<file path="src/rtl/fir_pkg.sv">
// Shared definitions for the fir_filter datapath and its output stage.
package fir_pkg;

    localparam int DATA_W = 16;

    localparam logic signed [DATA_W-1:0] SAT_MAX = 16'sh7FFF;
    localparam logic signed [DATA_W-1:0] SAT_MIN = 16'sh8000;

    typedef logic signed [DATA_W-1:0] sample_t;

endpackage

</file>
<file path="src/rtl/fir_sync_fifo.sv">
// Show-ahead synchronous FIFO. A push onto a full FIFO is accepted only when a pop
// happens in the same cycle.
module fir_sync_fifo #(
    parameter int WIDTH = 16,
    parameter int DEPTH = 8
) (
    input  logic                       clk,
    input  logic                       rst_n,
    input  logic                       push,
    input  logic [WIDTH-1:0]           push_data,
    input  logic                       pop,
    output logic [WIDTH-1:0]           head_data,
    output logic [$clog2(DEPTH):0]     level,
    output logic                       full,
    output logic                       empty
);

    localparam int AW = $clog2(DEPTH);
    localparam int LW = AW + 1;

    logic [WIDTH-1:0] mem [DEPTH];
    logic [AW-1:0]    wr_ptr;
    logic [AW-1:0]    rd_ptr;
    logic             do_push;
    logic             do_pop;

    assign full    = (level == LW'(DEPTH));
    assign empty   = (level == '0);
    assign do_pop  = pop && !empty;
    assign do_push = push && (!full || do_pop);

    assign head_data = mem[rd_ptr];

    // Storage has no reset; the head is only meaningful while the FIFO is non-empty.
    always_ff @(posedge clk) begin
        if (do_push) begin
            mem[wr_ptr] <= push_data;
        end
    end

    // DEPTH is a power of two, so the pointers wrap by natural overflow.
    always_ff @(posedge clk or negedge rst_n) begin
        if (!rst_n) begin
            wr_ptr <= '0;
            rd_ptr <= '0;
            level  <= '0;
        end else begin
            if (do_push) begin
                wr_ptr <= wr_ptr + AW'(1);
            end
            if (do_pop) begin
                rd_ptr <= rd_ptr + AW'(1);
            end
            case ({do_push, do_pop})
                2'b10:   level <= level + LW'(1);
                2'b01:   level <= level - LW'(1);
                default: level <= level;
            endcase
        end
    end

endmodule

</file>
<file path="src/rtl/fir_out_decimator.sv">
// Output stage behind fir_filter: keeps every Nth sample, applies a saturating
// power-of-two gain and buffers the result in a small FIFO for the sink.
module fir_out_decimator #(
    parameter int DATA_W     = fir_pkg::DATA_W,
    parameter int DEC_W      = 4,
    parameter int SHIFT_W    = 3,
    parameter int FIFO_DEPTH = 8
) (
    input  logic                          clk,
    input  logic                          rst_n,
    input  logic                          in_valid,
    input  logic signed [DATA_W-1:0]      in_data,
    input  logic [DEC_W-1:0]              dec_factor,
    input  logic [SHIFT_W-1:0]            gain_shift,
    output logic                          out_valid,
    input  logic                          out_ready,
    output logic signed [DATA_W-1:0]      out_data,
    output logic [$clog2(FIFO_DEPTH):0]   fifo_level,
    output logic                          overflow,
    input  logic                          clr_overflow
);

    import fir_pkg::*;

    // Wide enough that a shift of up to 2^SHIFT_W-1 never loses bits.
    localparam int PW = DATA_W + (1 << SHIFT_W) - 1;

    localparam logic signed [DATA_W-1:0] SAT_HI = {1'b0, {(DATA_W-1){1'b1}}};
    localparam logic signed [DATA_W-1:0] SAT_LO = {1'b1, {(DATA_W-1){1'b0}}};

    logic [DEC_W-1:0]         phase;
    logic [DEC_W-1:0]         dec_eff;
    logic                     keep;

    logic signed [PW-1:0]     wide;
    logic signed [PW-1:0]     prod;
    logic [PW-DATA_W:0]       hi_bits;
    logic                     pos_ovf;
    logic                     neg_ovf;
    logic signed [DATA_W-1:0] sat_data;

    logic                     stage_valid;
    logic signed [DATA_W-1:0] stage_data;

    logic [DATA_W-1:0]        head_data;
    logic                     fifo_full;
    logic                     fifo_empty;
    logic                     drop;

    assign dec_eff = (dec_factor == '0) ? DEC_W'(1) : dec_factor;
    assign keep    = in_valid && (phase == '0);

    // >= rather than == so that lowering the factor at runtime wraps immediately.
    always_ff @(posedge clk or negedge rst_n) begin
        if (!rst_n) begin
            phase <= '0;
        end else if (in_valid) begin
            phase <= (phase >= dec_eff - DEC_W'(1)) ? '0 : phase + DEC_W'(1);
        end
    end

    always_comb begin
        wide     = {{(PW-DATA_W){in_data[DATA_W-1]}}, in_data};
        prod     = wide <<< gain_shift;
        hi_bits  = prod[PW-1:DATA_W-1];
        pos_ovf  = !prod[PW-1] && (|hi_bits);
        neg_ovf  = prod[PW-1] && !(&hi_bits);
        sat_data = prod[DATA_W-1:0];
        if (pos_ovf) begin
            sat_data = SAT_HI;
        end else if (neg_ovf) begin
            sat_data = SAT_LO;
        end
    end

    always_ff @(posedge clk or negedge rst_n) begin
        if (!rst_n) begin
            stage_valid <= 1'b0;
            stage_data  <= '0;
        end else begin
            stage_valid <= keep;
            if (keep) begin
                stage_data <= sat_data;
            end
        end
    end

    // Sink handshake: a word transfers on every rising edge where out_valid and
    // out_ready are both high; out_valid never waits on out_ready, and out_data
    // holds the FIFO head until that transfer.
    fir_sync_fifo #(
        .WIDTH (DATA_W),
        .DEPTH (FIFO_DEPTH)
    ) u_fifo (
        .clk       (clk),
        .rst_n     (rst_n),
        .push      (stage_valid),
        .push_data (stage_data),
        .pop       (out_ready),
        .head_data (head_data),
        .level     (fifo_level),
        .full      (fifo_full),
        .empty     (fifo_empty)
    );

    assign out_valid = !fifo_empty;
    assign out_data  = fifo_empty ? '0 : $signed(head_data);

    // A full FIFO is never empty, so out_ready alone tells whether a pop frees a slot.
    assign drop = stage_valid && fifo_full && !out_ready;

    always_ff @(posedge clk or negedge rst_n) begin
        if (!rst_n) begin
            overflow <= 1'b0;
        end else if (drop) begin
            overflow <= 1'b1;
        end else if (clr_overflow) begin
            overflow <= 1'b0;
        end
    end

endmodule

</file>
<file path="config.mk">
export PLATFORM = asap7
export DESIGN_NAME = fir_out_decimator
export DESIGN_NICKNAME = d
export VERILOG_FILES = /design/src/rtl/fir_pkg.sv /design/src/rtl/fir_sync_fifo.sv /design/src/rtl/fir_out_decimator.sv
export SDC_FILE = /design/constraint.sdc
export NUM_CORES = 1
export LEC_CHECK = 0
export ABC_CLOCK_PERIOD_IN_PS = 560
export BUFFER_PORTS_ARGS = -buffer_cell BUFx2_ASAP7_75t_R
export CORE_ASPECT_RATIO = 2
export CORE_MARGIN = 0.75
export CORE_UTILIZATION = 40
export CORNER = WC
export DETAILED_ROUTE_END_ITERATION = 16
export PLACE_DENSITY = 0.56
export SLEW_MARGIN = 30
export SYNTH_ARGS = -nofsm -noshare
export SYNTH_HDL_FRONTEND = slang
export SYNTH_HIERARCHICAL = 1
export SYNTH_MINIMUM_KEEP_SIZE = 0
export SYNTH_SLANG_ARGS = --single-unit
</file>
<file path="constraint.sdc">
# times in ps, capacitances in fF
create_clock -name clk -period 560 [get_ports clk]
set_clock_uncertainty 10 [all_clocks]
set_input_delay 28 -clock clk [delete_from_list [all_inputs] [get_ports clk]]
set_output_delay 28 -clock clk [all_outputs]
set_load 0.5 [all_outputs]
</file>
# == Yosys cells after proc, flatten, opt, wreduce, memory -nomap -nowiden ==
# Memories as Yosys holds them, arrays and structs flattened.
# Cells that the tools add are included.
# word_totals
mem_bits_rw,128
wordCells,49
reg_bits,32
mem_count,1
out_inout_bits,22
inputBits,28
# memory_table
memory,depth,width,read_ports,rd_ports_with_merged_regs,write_ports,line_no,source
u_fifo.mem,8,16,1,0,1,fir_sync_fifo.sv:21,logic [WIDTH-1:0] mem [DEPTH];
# op_classes
reduce_logical,20
eq_ne,3
mux,10
n_shift,1
add_sub_neg,6
n_lt_le_gt_ge,1
# ops
cell,n
2-to-1 mux 16 bit,3
<<< shifter 16 x 3 -> 23 bit,1
zero test 4 bit,3
adder 4 x 1 -> 4 bit (second input constant),2
2-to-1 mux 4 bit,2
case mux 4 bit (2 select lines),1
AND reduction 8 bit,1
OR reduction 8 bit,1
subtractor 4 x 1 -> 4 bit (second input constant),2
logical AND 1 bit,7
adder 3 x 1 -> 3 bit (second input constant),2
zero test 1 bit,5
== test 4 bit (second input constant),1
>= comparator 4 bit,1
2-to-1 mux 1 bit,4
nonzero test 2 bit,2
== test 2 x 1 -> 1 bit (second input constant),1
== test 2 bit (second input constant),1
logical OR 1 bit,1

# == Logic depth before layout (Yosys ltp) ==
# Gate-level depths: netlist of the first run.
# logic_depth
ltp_word,7
ltp_mapped,11
mapped_depth_nobuf,8

# == Hierarchy ==
# The synthesis of the first run kept the hierarchy.
# modules_own_cells
mod,instances,area_per_inst_um2,cells_per_inst
fir_sync_fifo,1,100.792,807
fir_out_decimator,1,31.187,262

# == Worst setup path after synthesis of the first run ==
# OpenSTA, ideal clock, no wires.
# synth_timing
kind,reg2reg
startpoint,register u_fifo.level[1]
endpoint,register u_fifo.level[2]
t_required_ps,515.9
t_arrival_ps,494.9
path_stages_with_launch,11
path_slack_ps,21.0
period_less_slack_ps,539.0
cell_sequence,DFFASRHQNx1 AND4x1 BUFx3 OR2x2 BUFx3 NOR2x1 FAx1 INVx1 OR5x1 NAND2x1 OR4x1
# synth_via
elab_chain_cells,7
elab_cells_between_ends,13
classes_between,add/sub (2); eq/ne (3); mux (1); reduce/logical (7)
# synth_rtl
element,line_no,source
"start, declared",fir_sync_fifo.sv:13,"output logic [$clog2(DEPTH):0] level,"
"start signal, assigned",fir_sync_fifo.sv:55,2'b10: level <= level + LW'(1);
"start signal, assigned",fir_sync_fifo.sv:56,2'b01: level <= level - LW'(1);
"start signal, assigned",fir_sync_fifo.sv:57,default: level <= level;
zero test 4 bit (*),fir_sync_fifo.sv:28,assign empty = (level == '0);
net fifo_empty,fir_out_decimator.sv:47,logic fifo_empty;
zero test 1 bit (*),fir_sync_fifo.sv:29,assign do_pop = pop && !empty;
logical AND 1 bit (*),fir_sync_fifo.sv:29,
logical OR 1 bit,fir_sync_fifo.sv:30,assign do_push = push && (!full || do_pop);
logical AND 1 bit,fir_sync_fifo.sv:30,
== test 2 x 1 -> 1 bit or == test 2 bit (tied branches),fir_sync_fifo.sv:54,"case ({do_push, do_pop})"
case mux 4 bit (2 select lines) or nonzero test 2 bit (tied branches),--,
# Mark *: on every way through the listed nets, which the timed path passes. The rest lies on a longest branch.
# A chain may end at the register's enable or synchronous reset.

# == Worst setup path after layout of the first run ==
# layout_timing
startpoint,register u_fifo.rd_ptr[0]
endpoint,output out_data[0]
# layout_via
elab_chain_cells,2
# layout_rtl
element,line_no,source
"start, declared",fir_sync_fifo.sv:23,logic [AW-1:0] rd_ptr;
"start signal, assigned",fir_sync_fifo.sv:52,rd_ptr <= rd_ptr + AW'(1);
memory (8 x 16 bit),--,
net head_data[0],fir_out_decimator.sv:45,logic [DATA_W-1:0] head_data;
2-to-1 mux 16 bit,fir_out_decimator.sv:107,assign out_data = fifo_empty ? '0 : $signed(head_data);
"end, declared",fir_out_decimator.sv:17,"output logic signed [DATA_W-1:0] out_data,"
# The timed path passes the listed nets, and every way through them passes these cells.

==> results.md, run 1 <==
CTS:
- The clock-pin slew on the worst setup and hold paths is 19 ps.
- The maximum level of the CTS H-tree is 4.
- The TritonCTS clock tree is done.
- For this design, the sink count on the clock tree is 160.
- The number of CTS-inserted buffers is 17.
- The later-pin clock latency in the skew report is 114 ps.
- In this run the clock root is driven by a BUFx8_ASAP7_75t_R.
- No sink is reached through more buffers than the 2 on the longest clock path.

Synthesis:
- Of the total synthesized cell area, the portion taken by AND, OR, NAND and NOR gates is 19.7%.
- The cell count after synthesis came out at 1,069.
- The number of register bits inferred by synthesis is 160.
- After synthesis the cells add up to 132 um2.
- The area share of fa/ha/maj cells after synthesis is 0.354%.
- For this run, the register share of the synthesized area comes to a little under two fifths.
- The number of distinct library cells after synthesis is 46.
- A synthesized cell averages roughly 0.12 um2.
- The xor/xnor cell area share of the yosys netlist is less than 1%.
- In the synthesized netlist the dominant register cell turns out to be DFFHQNx1_ASAP7_75t_R.
- The synthesized netlist devotes 30.3% of its cell area to compound gates.
- The fraction of registers with async set or reset after synthesis is ~20%.
- The Yosys step of the flow raised 33 warnings.
- The dominant combinational cell family by area after synthesis is compound AO/OA/AOI/OAI gates.

Worst setup path:
- The maximum single-stage delay on the critical path is 92 ps.
- Data on the critical path is required at its endpoint by 522 ps.
- The sort of element at the end of the critical path is an output pin.
- STA puts the critical path data arrival time at 515 ps.
- The slack of the worst reg-to-reg path is 70 ps.
- The cell type of the slowest stage on the worst timing path is DFFASRHQNx1_ASAP7_75t_R.
- Traced cell by cell, the critical path runs through BUFx6f -> BUFx12f -> NAND2x1 -> OA211x2 -> AO21x1 -> OA21x2 -> AND2x2 -> BUFx2.
- The kind of critical path is flip-flop to output pin.
- The number of buffers and inverters on the critical path is 3.
- Along the worst path, the maximum fanout reaches 30.
- The worst setup path is launched from a flip-flop.
- The cell family with the largest share of critical-path delay is compound AO/OA/AOI/OAI gates.

STA:
- The final-report hold violation count is 0.
- Of the available clock period, the critical path in the final layout requires 98.7%.
- The post-route worst setup slack is 7.43 ps.
- Hold is met by 6.17 ps.
- The total negative slack for setup checks is 0 ps.
- For the pin with the worst max-slew slack, the measured transition is 181 ps.
- The clock period could shrink to ~550 ps.
- The count of pins over their slew limit is 0.
- Setup repair after global routing could not meet its margin everywhere.
- The count of endpoints failing setup in the final report is 0.
- The worst max-slew margin expressed relative to the limit is 43.6%.
- The maximum achievable frequency is about 1.8 GHz.

Routing:
- Dividing the detail-routed wire length by the instance count gives 2.29 um.
- After detailed routing, the total wire length is ~3.1 mm.
- For this run, design rule violations remaining after detail routing come to 0.
- For this run, the detailed router's first-pass iteration total came to 4.
- Using the TritonRoute via totals, the vias-per-cell ratio works out to 6.95.
- Once detail routing completed, the nets flagged for antenna violations numbered 0.
- The detailed-route via count is 9,343.
- The DRC violation total after the first TritonRoute iteration is 173.

Worst hold path:
- The type of the tightest min-delay check is input port to flip-flop.

Finish:
- The most common cell after layout, fill and taps aside is INVx1_ASAP7_75t_R.
- The number of nets in the layout is 1,172.
- The area growth from synthesis to layout is 12.8%.
- Once layout is complete, the utilization of the core stands at between 40% and 50%.
- The library cells used most frequently in the layout, excluding fill and tap cells, are INVx1_ASAP7_75t_R (148), AO21x1_ASAP7_75t_R (137), DFFHQNx1_ASAP7_75t_R (128), BUFx2_ASAP7_75t_R (91), NAND2x1_ASAP7_75t_R (83).
- The diode insertion count for antenna repair is 0.
- The share of final-layout standard cells stronger than drive strength 1 is between 30 and 40%.

Global route:
- The via count of the first global-routing pass is 8,789.
- The overall fraction of global-route tracks in use is under 10%.
- The total global routing overflow is 0.
- The wire length of the first global-routing pass is 4.67 mm.
- The maximum number of pins on one net before global-route repair is 33.

Floorplan:
- The vertical extent of the die is 27.2 um.
- The floorplan step defined a die boundary enclosing 390 um2.
- In this run the horizontal extent of the chip is 14.3 um.
- The initialized floorplan defines 94 standard-cell rows.
- Once the floorplan was initialized, standard cells occupied 40.6% of the core.
- The core area is 325 um2.
- For this design the top-level I/O count stands at 50.

Power and ir drop:
- The internal power of the cells totals 1.14 mW.
- Registers are responsible for 32.8% of the overall power.
- IR analysis of the VDD net gives a maximum drop of 4.02 mV.
- The total chip power is approximately 1.7 mW.
- The standby leakage power is 1650 nW.
- The combinational group share of total power is between 40% and 50%.
- Net switching is between 30 and 40% of the power.
- The analysis attributes to net switching a power of 0.589 mW.
- The portion of total power attributed to the clock network is about a fifth.
- In this run the power density over the cells is 11,600 nW/um2.

Place:
- The number of I/O port buffers is 49.
- The detailed-placement wirelength estimate is between 2 and 2.5 mm.
- The worst setup timing slack at the placement stage is 68.4 ps.
- The global placement routability congestion is 0.560.

Flow run:
- The tool flagged a number of max-cap violations equal to 0.

Outcome:
- The flow ran to the end, and the final reports show no timing, DRC or antenna violations.
-- layer usage --
layer	GRT usage [%]	vias up	part of all wire [%]	wire length (um)
M4	1.37	35	4.5	138
M3	24.3	330	60	1830
M2	18.3	5237	34	1060
M1	-	3741	-	-
M5	2.47	0	1.7	51
M6	0	0	0	0
M7	0	-	0	0
-- power groups by stage --
stage          Clock (mW)  Sequential (mW)  Combinational, mW
3_5_place_dp            0            0.574              0.790
6_report            0.357            0.566              0.804
4_1_cts             0.360            0.565              0.805
2_1_floorplan           0            0.563              0.665
3_3_place_gp            0            0.573              0.787
5_1_grt             0.368            0.573              0.846
-- cell type report --
cell class | instances | area (um2)
Fill cell | 1687 | 176
Clock buffer | 25 | 7.67
Sequential cell | 160 | 49.5
Inverter | 151 | 6.65
Multi-Input combinational cell | 668 | 67.9
Clock inverter | 7 | 0.627
Tie cell | 32 | 1.40
Timing Repair Buffer | 113 | 9.67
Tap cell | 188 | 5.48
-- worst reg2reg max path, stage delays in order (launching register included) --
cell and delay [ps]:
DFFASRHQNx1_ASAP7_75t_R 87, AND4x1_ASAP7_75t_R 58, OR2x2_ASAP7_75t_R 50, NOR2x1_ASAP7_75t_R 33, FAx1_ASAP7_75t_R 113, AND4x1_ASAP7_75t_R 48, AO21x1_ASAP7_75t_R 35, AOI221x1_ASAP7_75t_R 23
-- flip-flops by register name, summed over array words and instances (netlist names) --
signal,flops
overflow,1
phase,4
stage_data,16
stage_valid,1
u_fifo/level,4
u_fifo/mem,128
u_fifo/rd_ptr,3
u_fifo/wr_ptr,3
-- path summary, 6_finish.rpt --
kind | from | endpoint | cells past startpoint
max in group asynchronous | rst_n | stage_data[1] | 8
min reg2reg | stage_data[15] | stage_data[15] | 1
min | in_data[2] | stage_data[2] | 6
min in group asynchronous | rst_n | u_fifo/level[3] | 6
max | u_fifo/rd_ptr[0] | out_data[0] | 8
max reg2reg | u_fifo/level[3] | u_fifo/level[1] | 7
-- stage by stage --
stage,instance area (um2),instances
after detailed placement,138,1291
final,149,1344
after floorplan,133,1099
after global placement,138,1289
after CTS,149,1343
after global routing,149,1344
-- cell families after synthesis --
family,after synthesis
AOI/OAI and AO/OA,376
other,2
and+or+nand+nor,281
xor gates and xnor gates,8
buffers and inverters,239
DFF,160
adders and majority gates,3
-- repair_timing --
item | 4_1_cts | 5_1_grt
pin swaps | 0 | 1
setup endpoints to repair | 16 | 14
resized for setup | 11 | 5
hold buffers | 17 | 1
gates cloned | 1 | 0
setup buffers | 2 | 0
endpoints found under the hold margin | 44 | 1
-- Yosys cell counts, types with 5 or more instances --
library cell               n  share of area (%)
DFFHQNx1_ASAP7_75t_R     128                 28
INVx1_ASAP7_75t_R        149                4.9
OR3x1_ASAP7_75t_R         21                1.4
AND4x1_ASAP7_75t_R        22                1.7
AO221x1_ASAP7_75t_R        6               0.66
AOI21x1_ASAP7_75t_R       39                3.4
OA211x2_ASAP7_75t_R       76                6.7
BUFx6f_ASAP7_75t_R        15                1.7
OR2x2_ASAP7_75t_R          5               0.33
NAND2x1_ASAP7_75t_R       86                5.7
AND3x1_ASAP7_75t_R        58                3.8
NOR2x1_ASAP7_75t_R        40                2.7
AO21x2_ASAP7_75t_R        30                2.3
OR4x1_ASAP7_75t_R          5               0.39
AO22x2_ASAP7_75t_R         9               0.99
AND2x2_ASAP7_75t_R        30                2.0
BUFx3_ASAP7_75t_R         13               0.86
AO21x1_ASAP7_75t_R       137                9.1
OA21x2_ASAP7_75t_R        47                3.6
BUFx4f_ASAP7_75t_R         8               0.71
OAI21x1_ASAP7_75t_R       12                1.1
DFFASRHQNx1_ASAP7_75t_R   32                9.2
BUFx2_ASAP7_75t_R         52                2.9
Power figures use the tool's default switching activity.
==> run 2: changes to the inputs <==
CORE_ASPECT_RATIO = 0.8   (was 2)
==> run 2 against run 1 <==
Critical path depth unchanged. Cell count shrank 5.4%. Routed wire length is 4.7% lower. The run now ends with setup timing unresolved. Clock power shrank 28%. Worst setup slack got worse by 14 ps. First-iteration DRC count down 13%. Global-route usage shrank 0.49 points. Critical endpoint is now out_data[3]. Combinational power is 2% lower. Sequential share of layout area is 1.1 points higher. Utilization down 1.2 points. Sequential power shrank 0.7%. Critical path type unchanged. Total power down 6.8%.
==> results.md, run 2 (same netlist as run 1, synthesis figures left out) <==
Outcome:
- The run finished, with violations left.
- The checks that failed: setup timing.

Floorplan:
- The floorplan row count is 59 (-37%).
- The full die area is 387 um2 (-0.76%).
- The starting utilization of the core area is 40.9% (+0.28 points).
- The width of the die came to 21.8 um (+52%).
- The core area is 323 um2 (-0.69%).
- The number of top-level pins came to 50 (unchanged).
- The vertical extent of the die is 17.7 um (-35%).

Finish:
- The flip-flop count of the largest register after layout is 128 (unchanged).
- The diode insertion count for antenna repair is 0 (unchanged).
- Leaving out fill and tap cells, the most frequent cells in the layout are INVx1_ASAP7_75t_R (147), AO21x1_ASAP7_75t_R (137), DFFHQNx1_ASAP7_75t_R (128), BUFx2_ASAP7_75t_R (92), NAND2x1_ASAP7_75t_R (86).
- Leaving out fill and tap cells, the most frequent cell in the layout is INVx1_ASAP7_75t_R.
- From synthesis to final layout, the design area changed by 9.16%.
- The number of nets in the layout was 1,169 (-0.26%).
- The largest registers in the layout are u_fifo/mem: 128 flops, stage_data: 16 flops.
- The largest register by flop count is u_fifo/mem.
- The share of final-layout standard cells stronger than drive strength 1 is 32.1% (-0.35 points).
- The number of standard cells in the layout, taps in and fillers out is 1,271 (-5.4%).

CTS:
- The clock-pin slew on the worst setup and hold paths came to 24 ps (+5 ps).
- The buffer depth of the longest clock path came to 2 (unchanged).
- The maximum level of the CTS H-tree is 4 (unchanged).
- The cell sitting at the root of the clock tree is a BUFx4_ASAP7_75t_R.
- The later-pin clock latency in the skew report is 129 ps (+15 ps).
- The TritonCTS clock tree is done.
- The number of sinks handled by clock tree synthesis is 160 (unchanged).
- The number of CTS-inserted buffers was 17 (unchanged).

Global route:
- The M3 capacity usage during global routing is 16.9% (-7.3 points).
- The overall fraction of global-route tracks in use is 9.24% (-0.49 points).
- The maximum number of pins on one net before global-route repair is 35 (+6.1%).
- The wire length of the first global-routing pass came to 4.55 mm (-2.6%).
- The M4 track utilization from global routing is 2.11% (+0.74 points).
- The global-route layer with the greatest usage is M2.
- The M2 track demand over resource was 24.5% (+6.2 points).
- The via count of the first global-routing pass was 8,655 (-1.5%).
- The total global routing overflow was 0 (unchanged).

Worst setup path:
- In this run the critical register-to-register path is launched from u_fifo/level[2].
- The data required time of the worst path is 522 ps (about the same).
- The number of cells on the worst reg-to-reg path is 8 (+1).
- The highest fanout seen on the critical path is 9 (-70%).
- The slack of the worst reg-to-reg path is 36 ps (-33 ps).
- The worst setup path is captured at an output pin.
- The most critical setup path has its startpoint at u_fifo/rd_ptr[0].
- The endpoint identified for the worst register-to-register timing path is u_fifo/level[2].
- The type of origin of the critical path is a flip-flop.
- The arrival time at the worst endpoint is 528 ps (+14 ps).
- The critical path is of the flip-flop to output pin type.

Routing:
- The wire length on M2 came to 1.38 mm (+31%).
- The post-route antenna net violation count is 0 (unchanged).
- The M3 wirelength from detailed routing is 1.32 mm (-28%).
- The wire length on M4 is 197 um (+43%).
- The detailed-route wire length per cell is 2.31 um (+0.77%).
- The wire length after detailed routing is 2.94 mm (-4.7%).
- The detailed-routing iteration count for the pre-antenna-repair pass is 4 (unchanged).
- The detailed-route via count was 9,566 (+2.4%).
- The DRC violation total after the first TritonRoute iteration is 151 (-13%).
- The average vias per placed instance is 7.53 (+8.3%).
- The DRC violation count after routing is 0 (unchanged).

STA:
- The clock period minus worst slack is 566 ps (+13.6 ps).
- The worst max-slew margin expressed relative to the limit is 36.5% (-7.1 points).
- The maximum achievable frequency came to 1.77 GHz (-2.4%).
- Setup repair after global routing could not meet its margin everywhere.
- The post-route worst setup slack is -6.12 ps (-13.6 ps).
- The ratio of final minimum period to clock period is 101% (+2.4 points).
- The final-report hold violation count was 0 (unchanged).
- The slew of the pin with the lowest slew margin is 203 ps (+22.7 ps).
- The count of pins over their slew limit is 0 (unchanged).
- The count of endpoints failing setup in the final report is 11 (+11).

Worst hold path:
- The cell count of the worst hold path is 4 (-2).
- The sink of the worst hold path is phase[2].
- The type of the tightest min-delay check is input port to flip-flop.
- The startpoint identified for the worst hold timing path is dec_factor[3].

Place:
- The worst setup timing slack at the placement stage is 41.6 ps (-26.8 ps).
- The detailed-placement wirelength estimate is 1.93 mm (-9.6%).
- The number of I/O port buffers is 49 (unchanged).
- The number of placed cells counting well taps is 1,210 (-6.3%).
- The global placement routability congestion was 0.544 (-2.9%).

Power and ir drop:
- The cell area power density is 11,200 nW/um2 (-3.7%).
- The standby leakage power was 1580 nW (-4.5%).
- The worst supply voltage drop on vdd is 3.57 mV (-11%).

Flow run:
- The count of max-cap constraint violations came to 0 (unchanged).
==> run 2: changes by cell type in the layout (fill, tap and decap cells not counted), sizes merged <==
cell and delta:
INV +1, CKINVDC +1, BUF -5
==> run 2: per-layer routing <==
| metal | part of all wire, % | vias up |
|---|---|---|
| M3 | 45 | 441 |
| M6 | 0 | 0 |
| M5 | 1.3 | 0 |
| M4 | 6.7 | 48 |
| M1 | - | 3733 |
| M2 | 47 | 5344 |
| M7 | 0 | - |
==> run 2: final cells by class <==
type / instances / area (um2)
tap: 118 / 3.44
fill: 1671 / 179
multi-input combinational: 668 / 67.8
timing repair buffer: 110 / 9.49
inverter: 151 / 6.66
tie: 32 / 1.40
clock buffer: 23 / 4.87
sequential: 160 / 49.5
clock inverter: 9 / 0.991
==> run 2: worst max-delay path by stage <==
| stage | end | slack, ps | depth (start not counted) |
|---|---|---|---|
| after global placement | u_fifo/level[2] | 52 | 8 |
| after global routing | out_data[7] | -23 | 8 |
| final | out_data[3] | -6 | 8 |
| after CTS | out_data[7] | -6 | 8 |
| after floorplan | u_fifo/level[2] | 21 | 10 |
| after detailed placement | u_fifo/level[2] | 42 | 8 |
==> run 2: stage by stage <==
step / utilization, % / power (mW) / cell area (um2) / setup TNS (ps) / hold slack, ps
final: 44.7 / 1.61 / 144 / -24.7 / 8.31
after global placement: 41.9 / 1.34 / 135 / 0 / 58.6
after global routing: 44.7 / 1.67 / 144 / -298 / 2.44
after detailed placement: 42.0 / 1.34 / 135 / 0 / 22.8
after floorplan: - / 1.23 / 133 / 0 / -10.2
after CTS: 44.7 / 1.62 / 144 / -47.9 / 2.33
==> run 2: where the power goes <==
part / total (mW) / internal (mW) / leakage [nW] / switching [mW]
sequential: 0.562 / 0.484 / 480 / 0.0779
combinational: 0.790 / 0.411 / 986 / 0.378
clock: 0.257 / 0.150 / 114 / 0.107
total: 1.61 / 1.04 / 1580 / 0.563
==> run 2: worst max-delay path, cell delays in order (launching register included) <==
cell and delay [ps]:
DFFASRHQNx1_ASAP7_75t_R 95, BUFx6f_ASAP7_75t_R 45, BUFx2_ASAP7_75t_R 45, NAND2x1_ASAP7_75t_R 16, OA211x2_ASAP7_75t_R 53, OR3x1_ASAP7_75t_R 51
OA21x2_ASAP7_75t_R 33, AND2x2_ASAP7_75t_R 31, BUFx2_ASAP7_75t_R 29
==> run 2: repair_timing <==
item | CTS | global route
setup endpoints to repair | 16 | 16
gates cloned | 1 | 0
resized for setup | 19 | 0
hold endpoints to repair | 57 | 0
setup buffers | 2 | 0
pin swaps | 0 | 0
hold buffers | 26 | 0
==> run 3: changes to the inputs <==
ABC_AREA = 1   (was unset)
CAP_MARGIN = 20   (was unset)
==> run 3 against run 2 <==
The flow now finishes without violations. Via count rose by 7.9%. Count of clock-buffer cells in the layout rose by 3. Worst setup slack improved by 19 ps. Flip-flop and latch count did not move. Sequential power fell by 0.9%. Cell count rose by 7.2%. Routed wire length rose by 11%. Synthesized cell count rose by 7.8%. Combinational power rose by 23%. Die area rose by 8.9%. Largest power group unchanged.
==> results.md, run 3 <==
Worst setup path:
- The kind of critical path is flip-flop to output pin.
- The cell family with the largest share of critical-path delay is flip-flops.
- In this run the critical register-to-register path is launched from u_fifo/level[1].
- The highest fanout seen on the critical path is 18 (+9).
- The number of buffers and inverters on the critical path was 2 (-1).
- STA classifies the critical path startpoint as a flip-flop.
- The worst flop-to-flop path endpoint is u_fifo/mem[6][11].
- The critical path goes through BUFx5 -> AO21x1 -> AOI21x1 -> OR3x1 -> AND2x2 -> AND2x2 -> BUFx2.
- The data required time of the worst path was 522 ps (about the same).
- STA classifies the critical path endpoint as an output pin.
- The cell with the most instances on the worst path is AND2x2_ASAP7_75t_R.
- The slack of the worst reg-to-reg path was 72 ps (+36 ps).
- The maximum single-stage delay on the critical path is 116 ps (+21 ps).
- The number of cells on the worst reg-to-reg path is 7 (-1).
- The startpoint of the worst setup timing path is u_fifo/rd_ptr[0].
- The cell type of the slowest stage on the worst timing path is DFFASRHQNx1_ASAP7_75t_R.
- The arrival time at the worst endpoint came to 509 ps (-19 ps).

Floorplan:
- The width of the die is 22.8 um (+4.4%).
- The core area is 355 um2 (+10%).
- The floorplan row count is 62 (+5.1%).
- The starting utilization of the core area is 40.7% (-0.18 points).
- The full die area came to 421 um2 (+8.9%).
- The vertical extent of the die came to 18.5 um (+4.3%).
- The number of top-level pins is 50 (unchanged).

Routing:
- The DRC violation count after routing was 0 (unchanged).
- The post-route antenna net violation count is 0 (unchanged).
- The M3 wirelength from detailed routing is 1.50 mm (+14%).
- The wire length on M2 is 1.47 mm (+6.4%).
- After detailed routing, no signal wire sits above M5.
- The detailed-route wire length per cell is 2.39 um (+3.4%).
- The detailed-routing iteration count for the pre-antenna-repair pass is 3 (-1).
- The wire length after detailed routing is 3.25 mm (+11%).
- The detailed-route via count was 10.3k (+7.9%).
- The average vias per placed instance is 7.57 (+0.62%).
- The wire length on M4 was 242 um (+23%).
- The DRC violation total after the first TritonRoute iteration is 209 (+38%).

STA:
- The clock period minus worst slack is 547 ps (-18.7 ps).
- The count of endpoints failing setup in the final report came to 0 (-11).
- The post-route worst setup slack is 12.6 ps (+18.7 ps).
- The slew of the pin with the lowest slew margin is 210 ps (+6.34 ps).
- The ratio of final minimum period to clock period was 97.7% (-3.3 points).
- The worst max-slew margin expressed relative to the limit is 34.5% (-2.0 points).
- The worst hold margin was 7.79 ps (-0.522 ps).
- The total negative slack for setup checks is 0 ps (+24.7 ps).
- Setup repair after global routing could not meet its margin everywhere.
- The final-report hold violation count is 0 (unchanged).
- The maximum achievable frequency came to 1.83 GHz (+3.4%).
- The count of pins over their slew limit is 0 (unchanged).

Power and ir drop:
- The standby leakage power is 1680 nW (+6.7%).
- The total chip power was 1.83 mW (+14%).
- The worst supply voltage drop on vdd came to 4.73 mV (+33%).
- The cell area power density came to 11,600 nW/um2 (+3.8%).

Synthesis:
- The count of synthesis-stage warnings from yosys is 33 (unchanged).
- The gate count of the mapped netlist is 1,152 (+7.8%).
- The proportion of synthesized chip area in sequential cells is 34.2% (-3.3 points).
- After synthesis, the largest family of logic cells by area is simple AND/OR/NAND/NOR gates.
- The top cell type by total area after synthesis is DFFHQNx1_ASAP7_75t_R.
- The fraction of registers with async set or reset after synthesis is 20.0% (unchanged).
- The fraction of the mapped netlist area in compound gates is 21.5% (-8.8 points).
- The per-instance average area after synthesis is 0.126 um2 (+1.7%).
- The xor/xnor cell area share of the yosys netlist is 1.22% (+0.24 points).
- The number of distinct library cells after synthesis is 33 (-28%).
- The fraction of post-synthesis cell area in the top cell type by area was 25.8% (-2.5 points).
- The simple-gate area share of the yosys netlist came to 33.5% (+14 points).
- The commonest cells after synthesis are AO21x1_ASAP7_75t_R (128), DFFHQNx1_ASAP7_75t_R (128), AND3x1_ASAP7_75t_R (99).
- The main flop type after synthesis is DFFHQNx1_ASAP7_75t_R.
- The area share of fa/ha/maj cells after synthesis was 0.141% (-0.21 points).
- The number of register bits inferred by synthesis came to 160 (unchanged).
- The cell area after synthesis is 145 um2 (+9.6%).
- Ranked by total cell area, the synthesized netlist is headed by DFFHQNx1_ASAP7_75t_R (26%), DFFASRHQNx1_ASAP7_75t_R (8.4%), AO21x1_ASAP7_75t_R (7.7%).

Global route:
- The overall fraction of global-route tracks in use came to 9.47% (+0.24 points).
- The maximum number of pins on one net before global-route repair is 55 (+57%).
- The total global routing overflow is 0 (unchanged).
- The wire length of the first global-routing pass was 5.03 mm (+10%).
- The via count of the first global-routing pass was 9,416 (+8.8%).

Place:
- The global placement routability congestion is 0.540 (-0.74%).
- The worst setup timing slack at the placement stage is 78.5 ps (+36.9 ps).
- The number of I/O port buffers is 49 (unchanged).
- The detailed-placement wirelength estimate is 1.99 mm (+2.8%).

Flow run:
- The count of max-cap constraint violations is 0 (unchanged).

Worst hold path:
- The worst hold path terminates at u_fifo/level[2].
- In this run the worst hold path is classified as input port to flip-flop.
- In this run the most critical hold path is launched from out_ready.
- The cell count of the worst hold path is 6 (+2).

CTS:
- The buffer depth of the longest clock path is 2 (unchanged).
- The number of CTS-inserted buffers is 17 (unchanged).
- The tree is rooted in a BUFx4_ASAP7_75t_R.
- The clock-pin slew on the worst setup and hold paths is 24 ps (about the same).
- TritonCTS built the clock tree.
- The number of sinks handled by clock tree synthesis is 160 (unchanged).
- The later-pin clock latency in the skew report came to 127 ps (-2 ps).
- The maximum level of the CTS H-tree was 4 (unchanged).

Finish:
- The core utilization of the finished layout was 44.4% (-0.22 points).
- The largest registers in the layout are u_fifo/mem: 128 flops, stage_data: 16 flops.
- The fill cell total of the finished layout was 1,838 (+10%).
- The flip-flop count of the largest register after layout was 128 (unchanged).
- The number of nets in the layout came to 1,255 (+7.4%).
- The synthesis-to-finish area growth is 9.12% (about the same).
- The diode insertion count for antenna repair came to 0 (unchanged).
- In the layout the commonest cells are AO21x1_ASAP7_75t_R (128), DFFHQNx1_ASAP7_75t_R (128), AND3x1_ASAP7_75t_R (99), BUFx2_ASAP7_75t_R (94), INVx1_ASAP7_75t_R (83).
- The share of final-layout standard cells stronger than drive strength 1 is 29.8% (-2.3 points).
- The largest register by flop count is u_fifo/mem.

Outcome:
- The run finished with clean final reports.
-- run 3: cell types whose count changed in the layout (fill, tap and decap cells not counted), sizes merged, moves of 35 or more --
cell | previous run | this run
INV | 159 | 103
OR4 | 5 | 57
OA211 | 76 | 0
AND3 | 58 | 99
AO21 | 167 | 128
OR3 | 21 | 56
NOR2 | 40 | 122
-- run 3: final cells by class --
type	count	area [um2]	share of cell area [%]
clock buffer	26	6.18	3.92
tie	32	1.40	0.887
timing repair inverter	1	0.0583	0.0369
clock inverter	6	0.539	0.342
inverter	96	4.65	2.95
timing repair buffer	122	10.4	6.56
tap	124	3.62	2.29
multi-input combinational	796	81.6	51.7
sequential	160	49.5	31.3
-- run 3: cell families after synthesis --
family	Yosys count
simple gates	481
flops	160
compound gates	303
buf+inv	194
fa+ha+maj	1
xor+xnor	11
other cells	2
-- run 3: timing repair --
item                                   CTS  global route
setup buffers                            6             0
hold buffers                            32             0
resized for setup                       13             9
cloned                                   1             0
endpoints found under the hold margin   57             0
setup endpoints to repair               15             9
pin swaps                                0             1
-- run 3: stage by stage --
stage	std cells	instance area, um2
3_3_place_gp	1284	146
6_report	1363	158
3_5_place_dp	1286	147
2_1_floorplan	1182	146
5_1_grt	1363	158
4_1_cts	1357	157
-- run 3: layer usage --
layer | up-vias | track usage (%)
M1 | 3991 | -
M2 | 5803 | 24.6
M3 | 477 | 17.9
M4 | 51 | 2.06
M5 | 0 | 1.62
M6 | 0 | 0
M7 | - | 0
-- run 3: worst max path at each step --
stage	cells after the start	slack, ps	end
after floorplan	9	82	u_fifo/level[2]
after global placement	7	81	out_data[10]
after detailed placement	11	78	stage_data[14]
after CTS	7	0.6	out_data[6]
after global routing	7	-9	out_data[7]
final	7	13	out_data[7]
-- run 3: tightest hold or removal path, cell delays in order --
cell	delay, ps
BUFx2_ASAP7_75t_R	23
BUFx2_ASAP7_75t_R	31
OAI21x1_ASAP7_75t_R	37
OAI21x1_ASAP7_75t_R	18
NAND3x1_ASAP7_75t_R	17
NAND2x1_ASAP7_75t_R	13
-- run 3: report_power, final --
part	internal (mW)	switching (mW)
sequential	0.489	0.0670
combinational	0.447	0.526
clock	0.190	0.109
